$ cat src/rtl/tdm_deframer_pkg.sv
// tdm_pkg: shared types and checks for the TDM deframer.
//   state_t     - framing state (HUNT, LOCK)
//   LEGAL_CH    - the channel counts the demux stage can be built for
//   ch_is_legal - constant function used to reject unsupported CH values
package tdm_pkg;

  typedef enum logic {
    HUNT = 1'b0,
    LOCK = 1'b1
  } state_t;

  localparam int LEGAL_CH [3] = '{2, 4, 8};

  function automatic bit ch_is_legal(input int ch);
    return (ch == LEGAL_CH[0]) || (ch == LEGAL_CH[1]) || (ch == LEGAL_CH[2]);
  endfunction

endpackage

$ cat src/rtl/tdm_deframer_if.sv
// tdm_deframer_if: serial-in / frame-out bus of the TDM deframer.
//   y, en, fsync        - serial bit, bit strobe, frame marker (source -> deframer)
//   sel                 - current channel select (deframer -> demux / source)
//   o, frame_valid      - last complete frame and its one-cycle update pulse
//   locked, sync_err    - framing status
// Modports: master = bit source side, slave = deframer side.
interface tdm_deframer_if #(
  parameter int CH = 8
) ();
  localparam int SEL_W = $clog2(CH);

  logic             y;
  logic             en;
  logic             fsync;
  logic [SEL_W-1:0] sel;
  logic [CH-1:0]    o;
  logic             frame_valid;
  logic             locked;
  logic             sync_err;

  modport master (
    output y, en, fsync,
    input  sel, o, frame_valid, locked, sync_err
  );

  modport slave (
    input  y, en, fsync,
    output sel, o, frame_valid, locked, sync_err
  );
endinterface

$ cat src/rtl/tdm_deframer_demux.sv
// 1:N demultiplexers that steer one input bit to the output picked by sel.
// The deframer feeds them with the bit strobe, so their one-hot outputs
// act as per-channel write enables.
//   demux1_2: y, sel (1 bit), scalar outputs o0/o1
//   demux1_4: y, sel (2 bits), o[3:0]
//   demux1_8: y, sel (3 bits), o[7:0]
module demux1_2 (
  input  logic y,
  input  logic sel,
  output logic o0,
  output logic o1
);
  assign o0 = y & ~sel;
  assign o1 = y & sel;
endmodule

module demux1_4 (
  input  logic       y,
  input  logic [1:0] sel,
  output logic [3:0] o
);
  assign o = {3'b000, y} << sel;
endmodule

module demux1_8 (
  input  logic       y,
  input  logic [2:0] sel,
  output logic [7:0] o
);
  assign o = {7'b000_0000, y} << sel;
endmodule

$ cat src/rtl/tdm_deframer.sv
// tdm_deframer: serial TDM deframer. Hunts for the frame marker, then steps
// the channel select once per bit strobe, collects bits into a shadow word
// and publishes a complete CH-bit frame on o with a one-cycle frame_valid.
// Ports:
//   clk  - rising-edge clock
//   rst  - synchronous active-high reset
//   bus  - tdm_deframer_if.slave (y, en, fsync in; sel, o, frame_valid,
//          locked, sync_err out)
// Parameter CH: 2, 4 or 8 channels.
// Build option TDM_SYNC_CHECK_EN: when defined, misplaced or missing fsync
// in LOCK raises sync_err and realigns / drops back to HUNT; otherwise LOCK
// free-runs and sync_err is tied low.
import tdm_pkg::*;

module tdm_deframer #(
  parameter int CH = 8
) (
  input  logic          clk,
  input  logic          rst,
  tdm_deframer_if.slave bus
);
  localparam int SEL_W = $clog2(CH);
  localparam logic [SEL_W-1:0] SEL_LAST = SEL_W'(CH - 1);
  localparam logic [SEL_W-1:0] SEL_ONE  = SEL_W'(1);

  if (!ch_is_legal(CH)) begin : g_ch_check
    $error("tdm_deframer: CH must be 2, 4 or 8");
  end

  state_t           state, state_n;
  logic [SEL_W-1:0] sel_q, sel_n;
  logic [CH-1:0]    shadow, shadow_n;
  logic [CH-1:0]    o_q, o_n;
  logic             fv_q, fv_n;
  logic [CH-1:0]    we;

  // The strobe demuxed by the current select gives the shadow write enable.
  if (CH == 2) begin : g_dmx2
    demux1_2 u_demux (.y(bus.en), .sel(sel_q), .o0(we[0]), .o1(we[1]));
  end else if (CH == 4) begin : g_dmx4
    demux1_4 u_demux (.y(bus.en), .sel(sel_q), .o(we));
  end else begin : g_dmx8
    demux1_8 u_demux (.y(bus.en), .sel(sel_q), .o(we));
  end

`ifdef TDM_SYNC_CHECK_EN
  logic err_q, err_n;
`endif

  // Next-state logic: hunting for the marker, then a flywheel over channels.
  always_comb begin
    state_n  = state;
    sel_n    = sel_q;
    shadow_n = shadow;
    o_n      = o_q;
    fv_n     = 1'b0;
`ifdef TDM_SYNC_CHECK_EN
    err_n    = 1'b0;
`endif
    case (state)
      HUNT: begin
        if (bus.en && bus.fsync) begin
          shadow_n[0] = bus.y;
          sel_n       = SEL_ONE;
          state_n     = LOCK;
        end
      end
      LOCK: begin
        if (bus.en) begin
`ifdef TDM_SYNC_CHECK_EN
          if (bus.fsync && (sel_q != '0)) begin
            // Marker arrived early: abandon this frame and restart at channel 0.
            err_n       = 1'b1;
            shadow_n[0] = bus.y;
            sel_n       = SEL_ONE;
          end else if (!bus.fsync && (sel_q == '0)) begin
            // Marker missing at a frame boundary: lose lock, drop the bit.
            err_n   = 1'b1;
            state_n = HUNT;
          end else
`endif
          begin
            for (int k = 0; k < CH; k++) begin
              if (we[k]) shadow_n[k] = bus.y;
            end
            if (sel_q == SEL_LAST) begin
              o_n   = shadow_n;
              fv_n  = 1'b1;
              sel_n = '0;
            end else begin
              sel_n = sel_q + 1'b1;
            end
          end
        end
      end
      default: state_n = HUNT;
    endcase
  end

  // State and output registers; reset discards any partial frame.
  always_ff @(posedge clk) begin
    if (rst) begin
      state  <= HUNT;
      sel_q  <= '0;
      shadow <= '0;
      o_q    <= '0;
      fv_q   <= 1'b0;
`ifdef TDM_SYNC_CHECK_EN
      err_q  <= 1'b0;
`endif
    end else begin
      state  <= state_n;
      sel_q  <= sel_n;
      shadow <= shadow_n;
      o_q    <= o_n;
      fv_q   <= fv_n;
`ifdef TDM_SYNC_CHECK_EN
      err_q  <= err_n;
`endif
    end
  end

  assign bus.sel         = sel_q;
  assign bus.o           = o_q;
  assign bus.frame_valid = fv_q;
  assign bus.locked      = (state == LOCK);
`ifdef TDM_SYNC_CHECK_EN
  assign bus.sync_err    = err_q;
`else
  assign bus.sync_err    = 1'b0;
`endif

endmodule

$ cat src/flat_wrapper.sv
// flat-port wrapper written by rule: the top's interface ports become plain ports
module tdm_deframer_flat 
#(
  parameter int CH = 8
)
  (clk, rst, bus_y, bus_en, bus_fsync, bus_sel, bus_o, bus_frame_valid, bus_locked, bus_sync_err);
  tdm_deframer_if #(.CH(CH)) bus_i ();
  input  logic clk;
  input  logic rst;
  input wire logic [$bits(bus_i.y)-1:0] bus_y;
  input wire logic [$bits(bus_i.en)-1:0] bus_en;
  input wire logic [$bits(bus_i.fsync)-1:0] bus_fsync;
  output wire logic [$bits(bus_i.sel)-1:0] bus_sel;
  output wire logic [$bits(bus_i.o)-1:0] bus_o;
  output wire logic [$bits(bus_i.frame_valid)-1:0] bus_frame_valid;
  output wire logic [$bits(bus_i.locked)-1:0] bus_locked;
  output wire logic [$bits(bus_i.sync_err)-1:0] bus_sync_err;
  assign bus_i.y = bus_y;
  assign bus_i.en = bus_en;
  assign bus_i.fsync = bus_fsync;
  assign bus_sel = bus_i.sel;
  assign bus_o = bus_i.o;
  assign bus_frame_valid = bus_i.frame_valid;
  assign bus_locked = bus_i.locked;
  assign bus_sync_err = bus_i.sync_err;
  tdm_deframer #(.CH(CH)) u_core (.clk(clk), .rst(rst), .bus(bus_i));
endmodule
$ cat config.mk
export PLATFORM = asap7
export DESIGN_NAME = tdm_deframer_flat
export DESIGN_NICKNAME = d
export VERILOG_FILES = /design/src/rtl/tdm_deframer_pkg.sv /design/src/rtl/tdm_deframer_if.sv /design/src/rtl/tdm_deframer_demux.sv /design/src/rtl/tdm_deframer.sv /design/src/flat_wrapper.sv
export SDC_FILE = /design/constraint.sdc
export NUM_CORES = 1
export LEC_CHECK = 0
export BUFFER_PORTS_ARGS = -buffer_cell BUFx2_ASAP7_75t_R
export CAP_MARGIN = 20
export CELL_PAD_IN_SITES_DETAIL_PLACEMENT = 0
export CELL_PAD_IN_SITES_GLOBAL_PLACEMENT = 2
export CORE_MARGIN = 1
export CORE_UTILIZATION = 37
export CORNER = TC
export CTS_BUF_LIST = BUFx4_ASAP7_75t_R
export DETAILED_ROUTE_END_ITERATION = 12
export PLACE_DENSITY_LB_ADDON = 0.3
export SLEW_MARGIN = 25
export SYNTH_ARGS = -nofsm -noshare
export SYNTH_HDL_FRONTEND = slang
export SYNTH_SLANG_ARGS = --single-unit
$ cat constraint.sdc
# times in ps, capacitances in fF
create_clock -name clk -period 280 [get_ports clk]
set_input_delay 56 -clock clk [delete_from_list [all_inputs] [get_ports clk]]
set_output_delay 56 -clock clk [all_outputs]
set_load 5 [all_outputs]
; ---- Yosys cells after proc, flatten, opt, wreduce, memory -nomap -nowiden
; Cells that the tools add are included.
[op_classes]
n_addsub = 1
eq_ne = 3
n_shift = 1
mux = 18
n_bitwise = 2
reduce_logical = 5
[ops]
columns = op, n
row1 = 1-bit two-way mux, 13
row2 = 3-bit two-way mux, 3
row3 = 1-bit by 3-bit << shifter with 8-bit output, 1
row4 = 3-bit case mux with 2 select lines, 1
row5 = 2-bit AND reduction, 2
row6 = 3-bit by 1-bit adder with 3-bit output (second input constant), 1
row7 = 3-bit == test (second input constant), 1
row8 = 3-bit AND reduction, 1
row9 = 3-bit OR reduction, 1
row10 = 2-bit by 1-bit inequality test with 1-bit output (second input constant), 1
row11 = 2-bit inequality test (second input constant), 1
row12 = 1-bit NOT, 2
row13 = 1-bit case mux with 2 select lines, 1
row14 = 1-bit logical AND, 1
[word_totals]
register_bits = 21
input_bits = 5
output_inout_bits = 14
wordCells = 36

; ---- Depth between registers and ports, before layout
[depth]
depth_word = 4
mapped_depth = 7
depth_no_buf = 4

; ---- Cells and area by module
; From an unflattened synthesis, not the netlist that was laid out.
[unflattened]
cells_unflattened = 126
area_unflattened_um2 = 15.528
[modules_own_cells]
columns = module, instances, cells_per_inst, area_each_um2, seq_area_each_um2
row1 = tdm_deframer, 1, 114, 14.361, 6.124
row2 = demux1_8, 1, 12, 1.166, 0.000

; ---- Least setup slack after synthesis
; OpenSTA, ideal clock, no wires.
[synth_timing]
path_type = register to register
startpoint = register u_core.sel_q[2], in the netlist u_core.bus.sel[2]
endpoint = register u_core.o_q[2], in the netlist u_core.bus.o[2]
setup_ps = 20.2
arrival_ps = 215.3
t_required_ps = 259.8
setup_slack_ps = 44.6
stages_incl_launch_ff = 8
n_path_buf = 3
synth_period_minus_slack_ps = 235.4
cell_sequence = DFFHQNx1 > BUFx6f > OR2x2 > OR4x1 > BUFx6f > BUFx12f > NAND2x1 > AND3x2
[synth_via]
elab_chain_cells = 2
elab_cells_between_ends = 4
classes_between = eq/ne: 1 / shift: 1 / mux: 1 / reduce/logical: 1
[synth_rtl]
columns = item, line
row1 = start: declaration, tdm_deframer.sv:31  ; logic [SEL_W-1:0] sel_q, sel_n;
row2 = start signal: assignment, tdm_deframer.sv:113  ; sel_q <= sel_n;
row3 = 3-bit == test / 1-bit by 3-bit << shifter with 8-bit output (equally long branches), "tdm_deframer.sv:86, tdm_deframer_demux.sv:30"
row4 = 3-bit AND reduction (no source line) / 1-bit two-way mux (equally long branches), -
row5 = end signal: assignment, tdm_deframer.sv:115  ; o_q <= o_n;
row6 = end: declaration, tdm_deframer.sv:33  ; logic [CH-1:0] o_q, o_n;
; Several ways; a longest one is shown, not always the timed one.
; A chain may end at the register's enable or synchronous reset.

; ---- Worst setup path in the final report
[layout_timing]
startpoint = register u_core.sel_q[0], in the netlist u_core.bus.sel[0]
endpoint = output port bus_sel[0]
[layout_lines]
columns = item, line
row1 = end: declaration, flat_wrapper.sv:13  ; output wire logic [$bits(bus_i.sel)-1:0] bus_sel;
; No word-level cell between the ends.

==> results.sh <==
export IMPL_synth_area_um2=14.8
export IMPL_ir_worst_vdd_v=0.00265
export IMPL_timing_final_crit_share_pct=91.0
export IMPL_drt_initial_drc_count=19
export IMPL_hold_ws_ps=22.9
export IMPL_wirelength_um=235
export IMPL_crit_required_ps=224
export IMPL_clockRootBuffer="BUFx4"
export IMPL_setup_tns_ps=0
export IMPL_worst_path_max_delay_cell="DFFHQNx1"
export IMPL_numCtsBuffers=3
export IMPL_cts_setup_buffers=0
export IMPL_slew_headroom_pct=60.3
export IMPL_cap_violations=0
export IMPL_wl_m4_um=24
export IMPL_drive_gt1_share_pct=46.0
export IMPL_fillers=208
export IMPL_dieHeight_um=8.33
export IMPL_ctsHoldBuffers=0
export IMPL_p_leak_uw=0.0162
export IMPL_avgViaCountPerCell=5.33
export IMPL_first_pass_iters=2
export IMPL_synth_area_leaders="DFFHQNx1 39%, OA21x2 9.0%, AND2x2 6.5%"
export IMPL_synth_area_leader_cell="DFFHQNx1"
export IMPL_critPathCaptureType="output pin"
export IMPL_postSynthAreaPerCell_um2=0.124
export IMPL_htree_levels=1
export IMPL_final_antenna_net_count=0
export IMPL_area_delta_synth_final_pct=16.2
export IMPL_p_per_area_nw_per_um2=8800
export IMPL_placement_io_buffers=17
export IMPL_top_layer="M5"
export IMPL_die_w_um=8.33
export IMPL_worstSetupPathType="register to output pin"
export IMPL_tritoncts="built"
export IMPL_vias=975
export IMPL_cts_sinks=20
export IMPL_row_count=23
export IMPL_async_reset_ff_share_pct=0
export IMPL_min_path_type="input pin to register"
export IMPL_n_antenna_cell=0
export IMPL_clock_latency_ps=52
export IMPL_dieArea_um2=69.3
export IMPL_pre_cts_ws_ps=29.4
export IMPL_synth_warnings=1
export IMPL_wirelength_m2_um=92
export IMPL_slowest_delay_ps=56
export IMPL_status="completed"
export IMPL_path_cells="BUFx3 -> INVx1 -> BUFx2"
export IMPL_cts_clk_slew_worst_paths_ps=23
export IMPL_wl_per_cell_um=1.28
export IMPL_seq_area_frac_synth_pct=39.4
export IMPL_skew_ps=2.59
export IMPL_gp_congestion=0.485
export IMPL_seqCellArea_um2=5.83
export IMPL_synthCells=119
export IMPL_core_area_um2=38.9
export IMPL_multi_input_area_um2=7.01
export IMPL_worst_slack_ps=25.3
export IMPL_gr_usage_all_layers_pct=4.69
export IMPL_cp_max_fo=11
export IMPL_synth_nets=124
export IMPL_clock_fmax_mhz=3930
export IMPL_start_util_pct=38.1
export IMPL_cts_resized=0
export IMPL_nets=143
export IMPL_tightest_slew_ps=127
export IMPL_worstPathArrival_ps=199
export IMPL_hpwl_um=177
export IMPL_synth_most_common_cell="DFFHQNx1"
export IMPL_finalHoldViolCount=0
export IMPL_rsz0062_at_grt="no"
export IMPL_period_needed_ps=255
export IMPL_setup_viol=0
export IMPL_ys_seq_elements=20
export IMPL_drc=0
export IMPL_synth_top_cell_area_share_pct=39.4
export IMPL_grt_overflow=0
export IMPL_dp_cells=179
export IMPL_grt_max_degree=17
export IMPL_m3WireLength_um=108
export IMPL_synth_ff_type="DFFHQNx1"
export IMPL_ioPinCount=19
export IMPL_synth_cell_type_count=28
export IMPL_post_layout_nonfiller_instances=183
export IMPL_grt_pass1_wl_um=406
export IMPL_slew_violations=0
export IMPL_grt_pass1_vias=943
export IMPL_critPathLaunchType="register"
export IMPL_clockBufferDepth=2
export IMPL_ys_top_cells_by_count="20 x DFFHQNx1, 18 x INVx1, 13 x OA21x2"
placed cells by master, fill, tap and decap left out, drive strengths merged, types with 3 or more instances in the layout:
cell type and count:
BUF 26, DFFHQN 20, INV 20, OA21 13, AND2 11, NOR2 11, NAND2 8, OR4 4
AND5 3, OA211 3, OR3 3, AND3 3
per-stage QoR:
stage               instance area [µm²]  total power, µW  utilization, %
floorplan                          14.8              103               -
global placement                   16.8              106            43.3
detailed placement                 16.8              107            43.3
CTS                                17.2              153            44.3
global route                       17.2              156            44.3
finish                             17.2              151            44.3
worst max-delay path, delay by kind of cell (launching register included):
family                 cells  cell delay, ps
flip-flops                 1              56
buffers and inverters      3              90
worst paths after layout:
kind / startpoint / end / slack (ps) / cells past startpoint
setup reg to reg: u_core.bus.sel[2] / u_core.bus.o[0] / 39 / 4
setup / recovery: u_core.bus.sel[0] / bus_sel[0] / 25 / 3
hold reg to reg: u_core.bus.o[2] / u_core.bus.o[2] / 67 / 2
hold / removal: rst / u_core.bus.frame_valid / 23 / 2
where the power goes:
part / internal (µW) / switching [µW]
logic: 6.07 / 10.7
registers: 85.4 / 0.698
clock network: 21.0 / 27.7
total: 112 / 39.0
cells by family after synthesis:
group | count (synthesis) | synth area share [%]
flip-flops | 20 | 39.4
buffers and inverters | 28 | 13.0
AND/OR/NAND/NOR | 49 | 31.9
AO/OA/AOI/OAI | 21 | 15.5
other | 1 | 0.295
state kept, by name, indices dropped and copies added (netlist names):
register,cells
u_core.bus.sel,3
u_core.shadow,7
u_core.bus.frame_valid,1
u_core.bus.locked,1
u_core.bus.o,8
area by class of cell:
cell class	instances	area share [%]
multi-input combinational	70	40.7
sequential	20	33.9
timing repair buffer	23	10.2
tap	46	7.79
inverter	19	4.91
clock buffer	3	1.78
clock inverter	1	0.423
tie	1	0.254
routing by layer:
| metal | GRT usage (%) | vias to the layer above |
|---|---|---|
| M7 | 0 | - |
| M6 | 0 | 0 |
| M5 | 1.73 | 0 |
| M4 | 2.20 | 14 |
| M3 | 9.53 | 53 |
| M2 | 9.40 | 486 |
| M1 | - | 422 |
Note: power is estimated with default switching activity, not from simulation.
